This design was run with modified .lib files in place of the original ASAP7 PDK's. Gate delays, capacitances and power were changed (see the excerpt below), so these are not the results of the original ASAP7. The PDK's .lef, .gds and wire RC files are unchanged.

$ cat src/rtl/otp_pkg.sv
// otp_pkg: shared sizes and word type for the one-time-pad cryptor
package otp_pkg;
    localparam int KEY_SIZE = 16;
    localparam int MSG_SIZE = 240;
    localparam int WORDS_PER_MSG = MSG_SIZE / KEY_SIZE;
    typedef logic [KEY_SIZE-1:0] otp_word_t;
endpackage

$ cat src/rtl/otp_xor_lane.sv
// otp_xor_lane: combinational bitwise XOR of one word
module otp_xor_lane #(
    parameter int W = 16
) (
    input  logic [W-1:0] a,
    input  logic [W-1:0] b,
    output logic [W-1:0] y
);
    assign y = a ^ b;
endmodule

$ cat src/rtl/otp_cryptor.sv
// otp_cryptor: registered one-time-pad XOR stage, one word per clock
module otp_cryptor
    import otp_pkg::*;
#(
    parameter int KEY_SIZE = otp_pkg::KEY_SIZE,
    parameter int MSG_SIZE = otp_pkg::MSG_SIZE
) (
    input  logic                clk,
    input  logic                rst_n,
    input  logic [KEY_SIZE-1:0] msg,
    input  logic [KEY_SIZE-1:0] key,
    output logic [KEY_SIZE-1:0] out
);
    logic [KEY_SIZE-1:0] mix;
    // Message length is never counted; it only has to split into whole words.
    if (MSG_SIZE % KEY_SIZE != 0) begin : g_bad_size
        $error("MSG_SIZE must be a multiple of KEY_SIZE");
    end
    otp_xor_lane #(.W(KEY_SIZE)) lane (
        .a(msg),
        .b(key),
        .y(mix)
    );
    always_ff @(posedge clk or negedge rst_n)
        if (!rst_n) out <= '0;
        else        out <= mix;
endmodule

$ cat config.mk
export PLATFORM = asap7
export DESIGN_NAME = otp_cryptor
export DESIGN_NICKNAME = d
export VERILOG_FILES = /design/src/rtl/otp_pkg.sv /design/src/rtl/otp_xor_lane.sv /design/src/rtl/otp_cryptor.sv
export SDC_FILE = /design/constraint.sdc
export NUM_CORES = 1
export LEC_CHECK = 0
export BC_NLDM_LIB_FILES = /design/modified/asap7sc7p5t_AO_RVT_FF_nldm_211120.lib /design/modified/asap7sc7p5t_INVBUF_RVT_FF_nldm_220122.lib /design/modified/asap7sc7p5t_OA_RVT_FF_nldm_211120.lib /design/modified/asap7sc7p5t_SIMPLE_RVT_FF_nldm_211120.lib /design/modified/asap7sc7p5t_SEQ_RVT_FF_nldm_220123.lib
export BUFFER_PORTS_ARGS = -buffer_cell BUFx2_ASAP7_75t_R
export CAP_MARGIN = 20
export CORE_MARGIN = 1
export CORE_UTILIZATION = 35
export CORNER = BC
export DETAILED_ROUTE_END_ITERATION = 8
export PLACE_DENSITY = 0.68
export SLEW_MARGIN = 20
export SYNTH_ARGS = -nofsm -noshare
export SYNTH_HDL_FRONTEND = slang
export SYNTH_SLANG_ARGS = --single-unit
$ cat constraint.sdc
# times in ps, capacitances in fF
create_clock -name clk -period 80 [get_ports clk]
set_input_delay 4 -clock clk [delete_from_list [all_inputs] [get_ports clk]]
set_output_delay 4 -clock clk [all_outputs]
set_load 5 [all_outputs]
$ cat asap7_excerpts/config.mk
# Excerpt of asap7/config.mk
# The design's config.mk overrides what is set with ?=.
export DONT_USE_CELLS          = *x1p*_ASAP7* *xp*_ASAP7*
export DONT_USE_CELLS          += SDF* ICG*
export IO_PLACER_H             ?= M4
export IO_PLACER_V             ?= M5
export MIN_ROUTING_LAYER       ?= M2
export MIN_CLK_ROUTING_LAYER   ?= M4
export MAX_ROUTING_LAYER       ?= M7
$ cat asap7_excerpts/tech.lef
# Excerpt of asap7/lef/asap7_tech_1x_201209.lef
LAYER M1
  TYPE ROUTING ;
  DIRECTION VERTICAL ;
  PITCH 0.036 ;
  WIDTH 0.018 ;
END M1
LAYER M2
  TYPE ROUTING ;
  DIRECTION HORIZONTAL ;
  WIDTH 0.018 ;
  PITCH 0.045 0.036 ;
END M2
LAYER M3
  TYPE ROUTING ;
  DIRECTION VERTICAL ;
  PITCH 0.036 ;
  WIDTH 0.018 ;
END M3
LAYER M4
  TYPE ROUTING ;
  DIRECTION HORIZONTAL ;
  PITCH 0.048 ;
  WIDTH 0.024 ;
END M4
LAYER M5
  TYPE ROUTING ;
  DIRECTION VERTICAL ;
  PITCH 0.048 ;
  WIDTH 0.024 ;
END M5
LAYER M6
  TYPE ROUTING ;
  DIRECTION HORIZONTAL ;
  PITCH 0.064 ;
  WIDTH 0.032 ;
END M6
LAYER M7
  TYPE ROUTING ;
  DIRECTION VERTICAL ;
  PITCH 0.064 ;
  WIDTH 0.032 ;
  TYPE ROUTING ;
  DIRECTION VERTICAL ;
END M7
# Excerpt of asap7/lef/asap7sc7p5t_28_R_1x_220121a.lef
SITE asap7sc7p5t
  CLASS CORE ;
  SIZE 0.054 BY 0.270 ;
END asap7sc7p5t
$ cat asap7_excerpts/setRC.tcl
# Excerpt of asap7/setRC.tcl
# kohm/um and fF/um, for estimates until the routed wires are extracted.
set_layer_rc -layer M2 -resistance 4.62311E-02 -capacitance 1.84542E-01
set_layer_rc -layer M3 -resistance 3.63251E-02 -capacitance 1.53955E-01
set_layer_rc -layer M4 -resistance 2.03083E-02 -capacitance 1.89434E-01
set_layer_rc -layer M5 -resistance 1.93005E-02 -capacitance 1.71593E-01
set_layer_rc -layer M6 -resistance 1.18619E-02 -capacitance 1.76146E-01
set_layer_rc -layer M7 -resistance 1.25311E-02 -capacitance 1.47030E-01
set_wire_rc -signal -resistance 3.23151E-02 -capacitance 1.73323E-01
set_wire_rc -clock -resistance 5.13971E-02 -capacitance 1.44549E-01
$ cat asap7_excerpts/modified/cells.lib
/* modified .lib (not the original values) */
/* An excerpt, not the whole library; the values are the modified ones that the flow read. Cells:
   for some kinds of gate, the type with the most total area after synthesis. It also covers part of
   the worst setup path after synthesis. Delay tables are given for some arcs of that path, cut to
   the rows and columns near its slews and loads. Further tables are examples, with their first few
   index points only. Units and nominal conditions, the same in each file, are given once.
   Everything else is left out. */
/* /design/modified/asap7sc7p5t_INVBUF_RVT_FF_nldm_220122.lib (modified) */
library (asap7sc7p5t_INVBUF_RVT_FF_nldm_211120) {
  delay_model : table_lookup;
  capacitive_load_unit (1,ff);
  leakage_power_unit : "1pW";
  time_unit : "1ps";
  voltage_unit : "1V";
  input_threshold_pct_fall : 50;
  input_threshold_pct_rise : 50;
  nom_voltage : 0.77;
  output_threshold_pct_fall : 50;
  output_threshold_pct_rise : 50;
  slew_lower_threshold_pct_fall : 10;
  slew_lower_threshold_pct_rise : 10;
  slew_upper_threshold_pct_fall : 90;
  slew_upper_threshold_pct_rise : 90;
  lu_table_template (delay_template_7x7_x1) {
    variable_1 : input_net_transition;
    variable_2 : total_output_net_capacitance;
  }
  power_lut_template (power_template_7x7_x1) {
    variable_1 : input_transition_time;
    variable_2 : total_output_net_capacitance;
  }
  cell (INVx1_ASAP7_75t_R) {
    area : 0.04374;
    leakage_power () {
      value : 22.5052;
    }
    pin (Y) {
      direction : output;
      function : "!A";
      max_capacitance : 46.08;
      timing () {
        related_pin : "A";
        timing_sense : negative_unate;
        timing_type : combinational;
        cell_rise (delay_template_7x7_x1) {
          index_1 ("20, 40");
          index_2 ("1.44, 2.88, 5.76, 11.52");
          values ( \
            "12.5945, 17.521, 25.8089, 42.1958", \
            "16.771, 23.3704, 33.3634, 50.01" \
          );
        }
      }
      internal_power () {
        related_pin : "A";
        rise_power (power_template_7x7_x1) {
          index_1 ("5, 10");
          index_2 ("0.72, 1.44, 2.88");
          values ( \
            "0.157675, 0.162391, 0.16626", \
            "0.151814, 0.154652, 0.157525" \
          );
        }
      }
    }
    pin (A) {
      direction : input;
      capacitance : 0.622182;
    }
  }
}
/* /design/modified/asap7sc7p5t_SIMPLE_RVT_FF_nldm_211120.lib (modified) */
library (asap7sc7p5t_SIMPLE_RVT_FF_nldm_250407) {
  lu_table_template (delay_template_7x7) {
    variable_1 : input_net_transition;
    variable_2 : total_output_net_capacitance;
  }
  power_lut_template (power_template_7x7) {
    variable_1 : input_transition_time;
    variable_2 : total_output_net_capacitance;
  }
  cell (TIEHIx1_ASAP7_75t_R) {
    area : 0.04374;
    cell_leakage_power : 0.700525;
    leakage_power () {
      value : 0.700525;
    }
    pin (H) {
      direction : output;
      function : "1";
    }
  }
  cell (XOR2x1_ASAP7_75t_R) {
    area : 0.17496;
    cell_leakage_power : 111.446;
    leakage_power () {
      value : 111.446;
    }
    pin (Y) {
      direction : output;
      function : "(A * !B) + (!A * B)";
      max_capacitance : 46.08;
      timing () {
        related_pin : "A";
        timing_sense : non_unate;
        timing_type : combinational;
        cell_rise (delay_template_7x7) {
          index_1 ("5, 10");
          index_2 ("0.72, 1.44");
          values ( \
            "8.55883, 10.6361", \
            "9.75098, 11.8377" \
          );
        }
      }
      internal_power () {
        related_pin : "B";
        rise_power (power_template_7x7) {
          index_1 ("5, 10, 20");
          index_2 ("0.72, 1.44, 2.88");
          values ( \
            "1.02902, 1.05018, 1.07008", \
            "1.0045, 1.02457, 1.04786", \
            "0.991102, 1.0036, 1.02274" \
          );
        }
      }
    }
    pin (A) {
      direction : input;
      capacitance : 1.36036;
    }
    pin (B) {
      direction : input;
      capacitance : 1.35754;
    }
  }
}
/* /design/modified/asap7sc7p5t_SEQ_RVT_FF_nldm_220123.lib (modified) */
library (asap7sc7p5t_SEQ_RVT_FF_nldm_220123) {
  lu_table_template (delay_template_7x7) {
    variable_1 : input_net_transition;
    variable_2 : total_output_net_capacitance;
  }
  power_lut_template (passive_power_template_7x1) {
    variable_1 : input_transition_time;
  }
  cell (DFFASRHQNx1_ASAP7_75t_R) {
    area : 0.37908;
    leakage_power () {
      value : 143.003;
    }
    pin (QN) {
      direction : output;
      function : "IQN";
      max_capacitance : 46.08;
      timing () {
        related_pin : "CLK";
        timing_sense : non_unate;
        timing_type : rising_edge;
        cell_fall (delay_template_7x7) {
          index_1 ("5, 10");
          index_2 ("0.72, 1.44");
          values ( \
            "59.5315, 65.9183", \
            "62.029, 68.424" \
          );
        }
      }
    }
    pin (CLK) {
      direction : input;
      capacitance : 0.56353;
      internal_power () {
        when : "(!D * !RESETN * !SETN * !QN)";
        rise_power (passive_power_template_7x1) {
          index_1 ("5, 10");
          values ( \
            "0.54189, 0.534049" \
          );
        }
      }
    }
    pin (D) {
      direction : input;
      capacitance : 0.69824;
    }
    pin (RESETN) {
      direction : input;
      capacitance : 0.899258;
    }
    pin (SETN) {
      direction : input;
      capacitance : 1.3042;
    }
    ff (IQN,IQNN) {
      clear : "!SETN";
      clocked_on : "CLK";
      next_state : "!D";
      preset : "!RESETN";
    }
  }
}
Results with the modified .lib:
* After elaboration in Yosys (flattened, before gate mapping) *
Cells that the tools add are included.

storage, ports and cells
  word-level logic and storage cells = 2
  register bits = 16
  bits of input ports = 34

operators by class
  bitwise logic cells = 1

operators with widths
  operator    number
  16-bit XOR  1

* Longest topological paths before layout *
  depth in word-level cells = 1
  gate-level depth with buffers = 1

* Cells and area by module *
From an unflattened synthesis, not the netlist that was laid out.

second synthesis, totals
  cells, all modules = 49
  area, all modules = 10.075 sq um

modules (own cells, without submodules)
  module        cells an instance  area an instance (sq um)  instances
  otp_cryptor   33                 7.275                     1
  otp_xor_lane  16                 2.799                     1

* Worst setup path after synthesis *
OpenSTA, ideal clock, no wires.

  path type = register to output
  start point = reg out[0]
  end point = out out[0]
  arrival = 80.6 ps
  setup slack = -4.6 ps
  cell stages (with the launch flop) = 2
  buffers on the path = 0
  path through = DFFASRHQNx1 INVx1

RTL lines
  what                      RTL line           RTL
  start: declaration        otp_cryptor.sv:12  output logic [KEY_SIZE-1:0] out
  start signal: assignment  otp_cryptor.sv:26  else out <= mix;

No word-level cell between the ends.

* Worst setup path after layout *
  start point = reg out[15]
  end point = out out[15]

No word-level cell between the ends.

* Use of the excerpt's cells after synthesis *
cells by type
  library cell  number  area of all instances (sq um)
  DFFASRHQNx1   16      6.065
  XOR2x1        16      2.799
  INVx1         16      0.700
  TIEHIx1       1       0.044
  total         49      9.608

* Worst setup path after synthesis, arc by arc *
OpenSTA, ideal clock, no wires.

launch
  path type = register to output
  launch clock arrival = 0.0 ps

arc by arc
  library cell  pins     transitions  slew at the input (ps)  fanout  output load (fF)  cell delay (ps)  output arrival (ps)
  DFFASRHQNx1   CLK->QN  rise->fall   0.0                     1       0.62              56.2             56.2
  INVx1         A->Y     fall->rise   22.4                    1       5.00              24.5             80.6

at the end point
  arrival = 80.6 ps
  data required time = 76.0 ps
  setup slack = -4.6 ps

Results with the modified .lib:
==> results.ini <==
[setup_path]
cp_cell_sequence = INVx2 -> BUFx6f
max_stage_delay_ps = 76
critPathMaxFanout = 1
slowest_stage = DFFASRHQNx1
critPathLaunchType = register
critPathKind = reg2out
crit_buf_inv = 2
required_ps = 76
arrival_ps = 140
critical-path-top-delay-family = flip-flops
crit_path_end_kind = primary output

[sta]
finalMaxSlewViolations = 0
setup_viol = 16
finalCritPeriodShare_pct = 181
slew_headroom_pct = 81.1
rsz0062_at_grt = true
setup_ws_ps = -64.5
finalHoldViolations = 0
tightest_slew_ps = 60.5
period_needed_ps = 144
tns_ps = -951
whs_ps = 1.90
fmax_ghz = 6.92

[synth]
synth-seq-cells = 16
yosys.area.top_type_share_pct = 63.1
syn_area_per_cell_sq_um = 0.196
synthTopCellsByArea = DFFASRHQNx1 (63%), XOR2x1 (29%), INVx1 (7.3%)
async_reset_ff_share_pct = 100
synth_cell_types = 4
synthCells = 49
synth_area_sq_um = 9.61
yosysSeqAreaShare_pct = 63.1
ys.flop_type = DFFASRHQNx1
synthTopCellsByCount = DFFASRHQNx1 (16), INVx1 (16), XOR2x1 (16)
netlist.top_cell.by_area = DFFASRHQNx1
yosysWarnings = 1

[detailed_routing]
drt_pass1_iterations = 2
drc = 0
drt_iter0_drc = 3
drt-m2-wl_microns = 82
finalWirelength_microns = 320
route.m4.wl_microns = 34
dr_wl_m3_microns = 179
vias = 1026
routed.top_layer = M5
post_drt_wl_per_cell_microns = 1.34
viasPerCell = 4.31
ant_nets = 0

[place]
place.gp.congestion = 0.554
portBuffers = 49
placed_cell_area_sq_um = 15.2
hpwl_microns = 155

[power_and_ir_drop]
seqPwrFrac_pct = 48.9
swShare_pct = 26.8
p_comb_share_pct = 36.2
p_switching_mw = 0.260
internal_power_mw = 0.711
pwr-share-clk_pct = 14.9
power.density_nw_per_um2 = 42800
vdd.ir_drop.worst_v = 0.0214
static-leakage-power_nw = 7.90

[cells_and_area]
largest_reg_flops = 16
syn_to_final_growth_pct = 136
final_nets = 236
diodes = 0
reg_top3 = out: 16 flops
design_area_sq_um = 22.7
largest-register = out
drive_gt1_share_pct = 76.0
final_util_pct = 85.3

[floorplan]
pin_count = 50
die-area_sq_um = 52.4
num_rows = 19
core_area_sq_um = 26.6
die_height_microns = 7.24
die_w_microns = 7.24
start_util_pct = 36.1

[clock_tree]
cts.htree.levels = 1
root_buffer = BUFx2
clock_path_buffers = 2
numCtsBuffers = 3
cts_setup_buffers = 0
path_clk_slew_ps = 24
cts_sinks = 16
cts_tree = done

[run_status]
violations = negative setup slack
outcome = complete, but fails checks

[flow_run]
cap_viol_max_count = 0

[worst_hold_path]
timing.hold.worst.class = in2reg

[grt]
gr-total-overflow = 0
grt_first_pass_wirelength_microns = 550
grt_use_total_pct = 8.75
grt_max_degree = 17
grt_pass1_vias = 1192

cells by family after synthesis:
logic type	synth area share (%)
flip-flops	63.1
XOR/XNOR	29.1
other	0.455
buffers and inverters	7.28
metal layers:
layer / vias up / global-route usage, %
M1: 395 / -
M2: 517 / 14.5
M3: 84 / 20.4
M4: 30 / 3.49
M5: 0 / 4.24
M6: 0 / 0
M7: - / 0
repair_timing:
action,in CTS,in global routing
endpoints found under the setup margin,16,16
hold buffers,84,0
hold endpoints to repair,32,0
resized for setup,48,0
path summary, 6_finish.rpt:
kind / startpoint / endpoint / slack [ps] / depth (start not counted)
max: out[15] / out[15] / -64 / 2
min in group asynchronous: rst_n / out[11] / 5 / 5
max in group asynchronous: rst_n / out[6] / 56 / 5
min: key[0] / out[0] / 2 / 5
final cells by class:
type / count / area [sq um]
fill: 98 / 3.91
tie: 16 / 0.700
clock buffer: 3 / 0.219
sequential: 16 / 6.07
multi-input combinational: 16 / 2.80
inverter: 16 / 0.933
timing repair buffer: 133 / 10.9
tap: 38 / 1.11
power groups by stage:
stage	combinational, mW	clock [mW]	sequential (mW)
6_report	0.351	0.145	0.475
5_1_grt	0.363	0.153	0.476
4_1_cts	0.343	0.143	0.474
3_5_place_dp	0.204	0	0.486
3_3_place_gp	0.202	0	0.486
2_1_floorplan	0.121	0	0.485
metrics by stage:
step | total power, mW | cells | worst slack, ps
6_report | 0.971 | 238 | -64.5
5_1_grt | 0.993 | 238 | -68.8
4_1_cts | 0.960 | 238 | -59.8
3_5_place_dp | 0.690 | 151 | -17.9
3_3_place_gp | 0.688 | 151 | -16.5
2_1_floorplan | 0.606 | 64 | -3.52
placed cells by master, fill, tap and decap left out:
cell type / n
BUFx6f: 16
DFFASRHQNx1: 16
INVx2: 16
BUFx2: 120
XOR2x1: 16
TIEHIx1: 16
(Power assumes the default switching activity.)
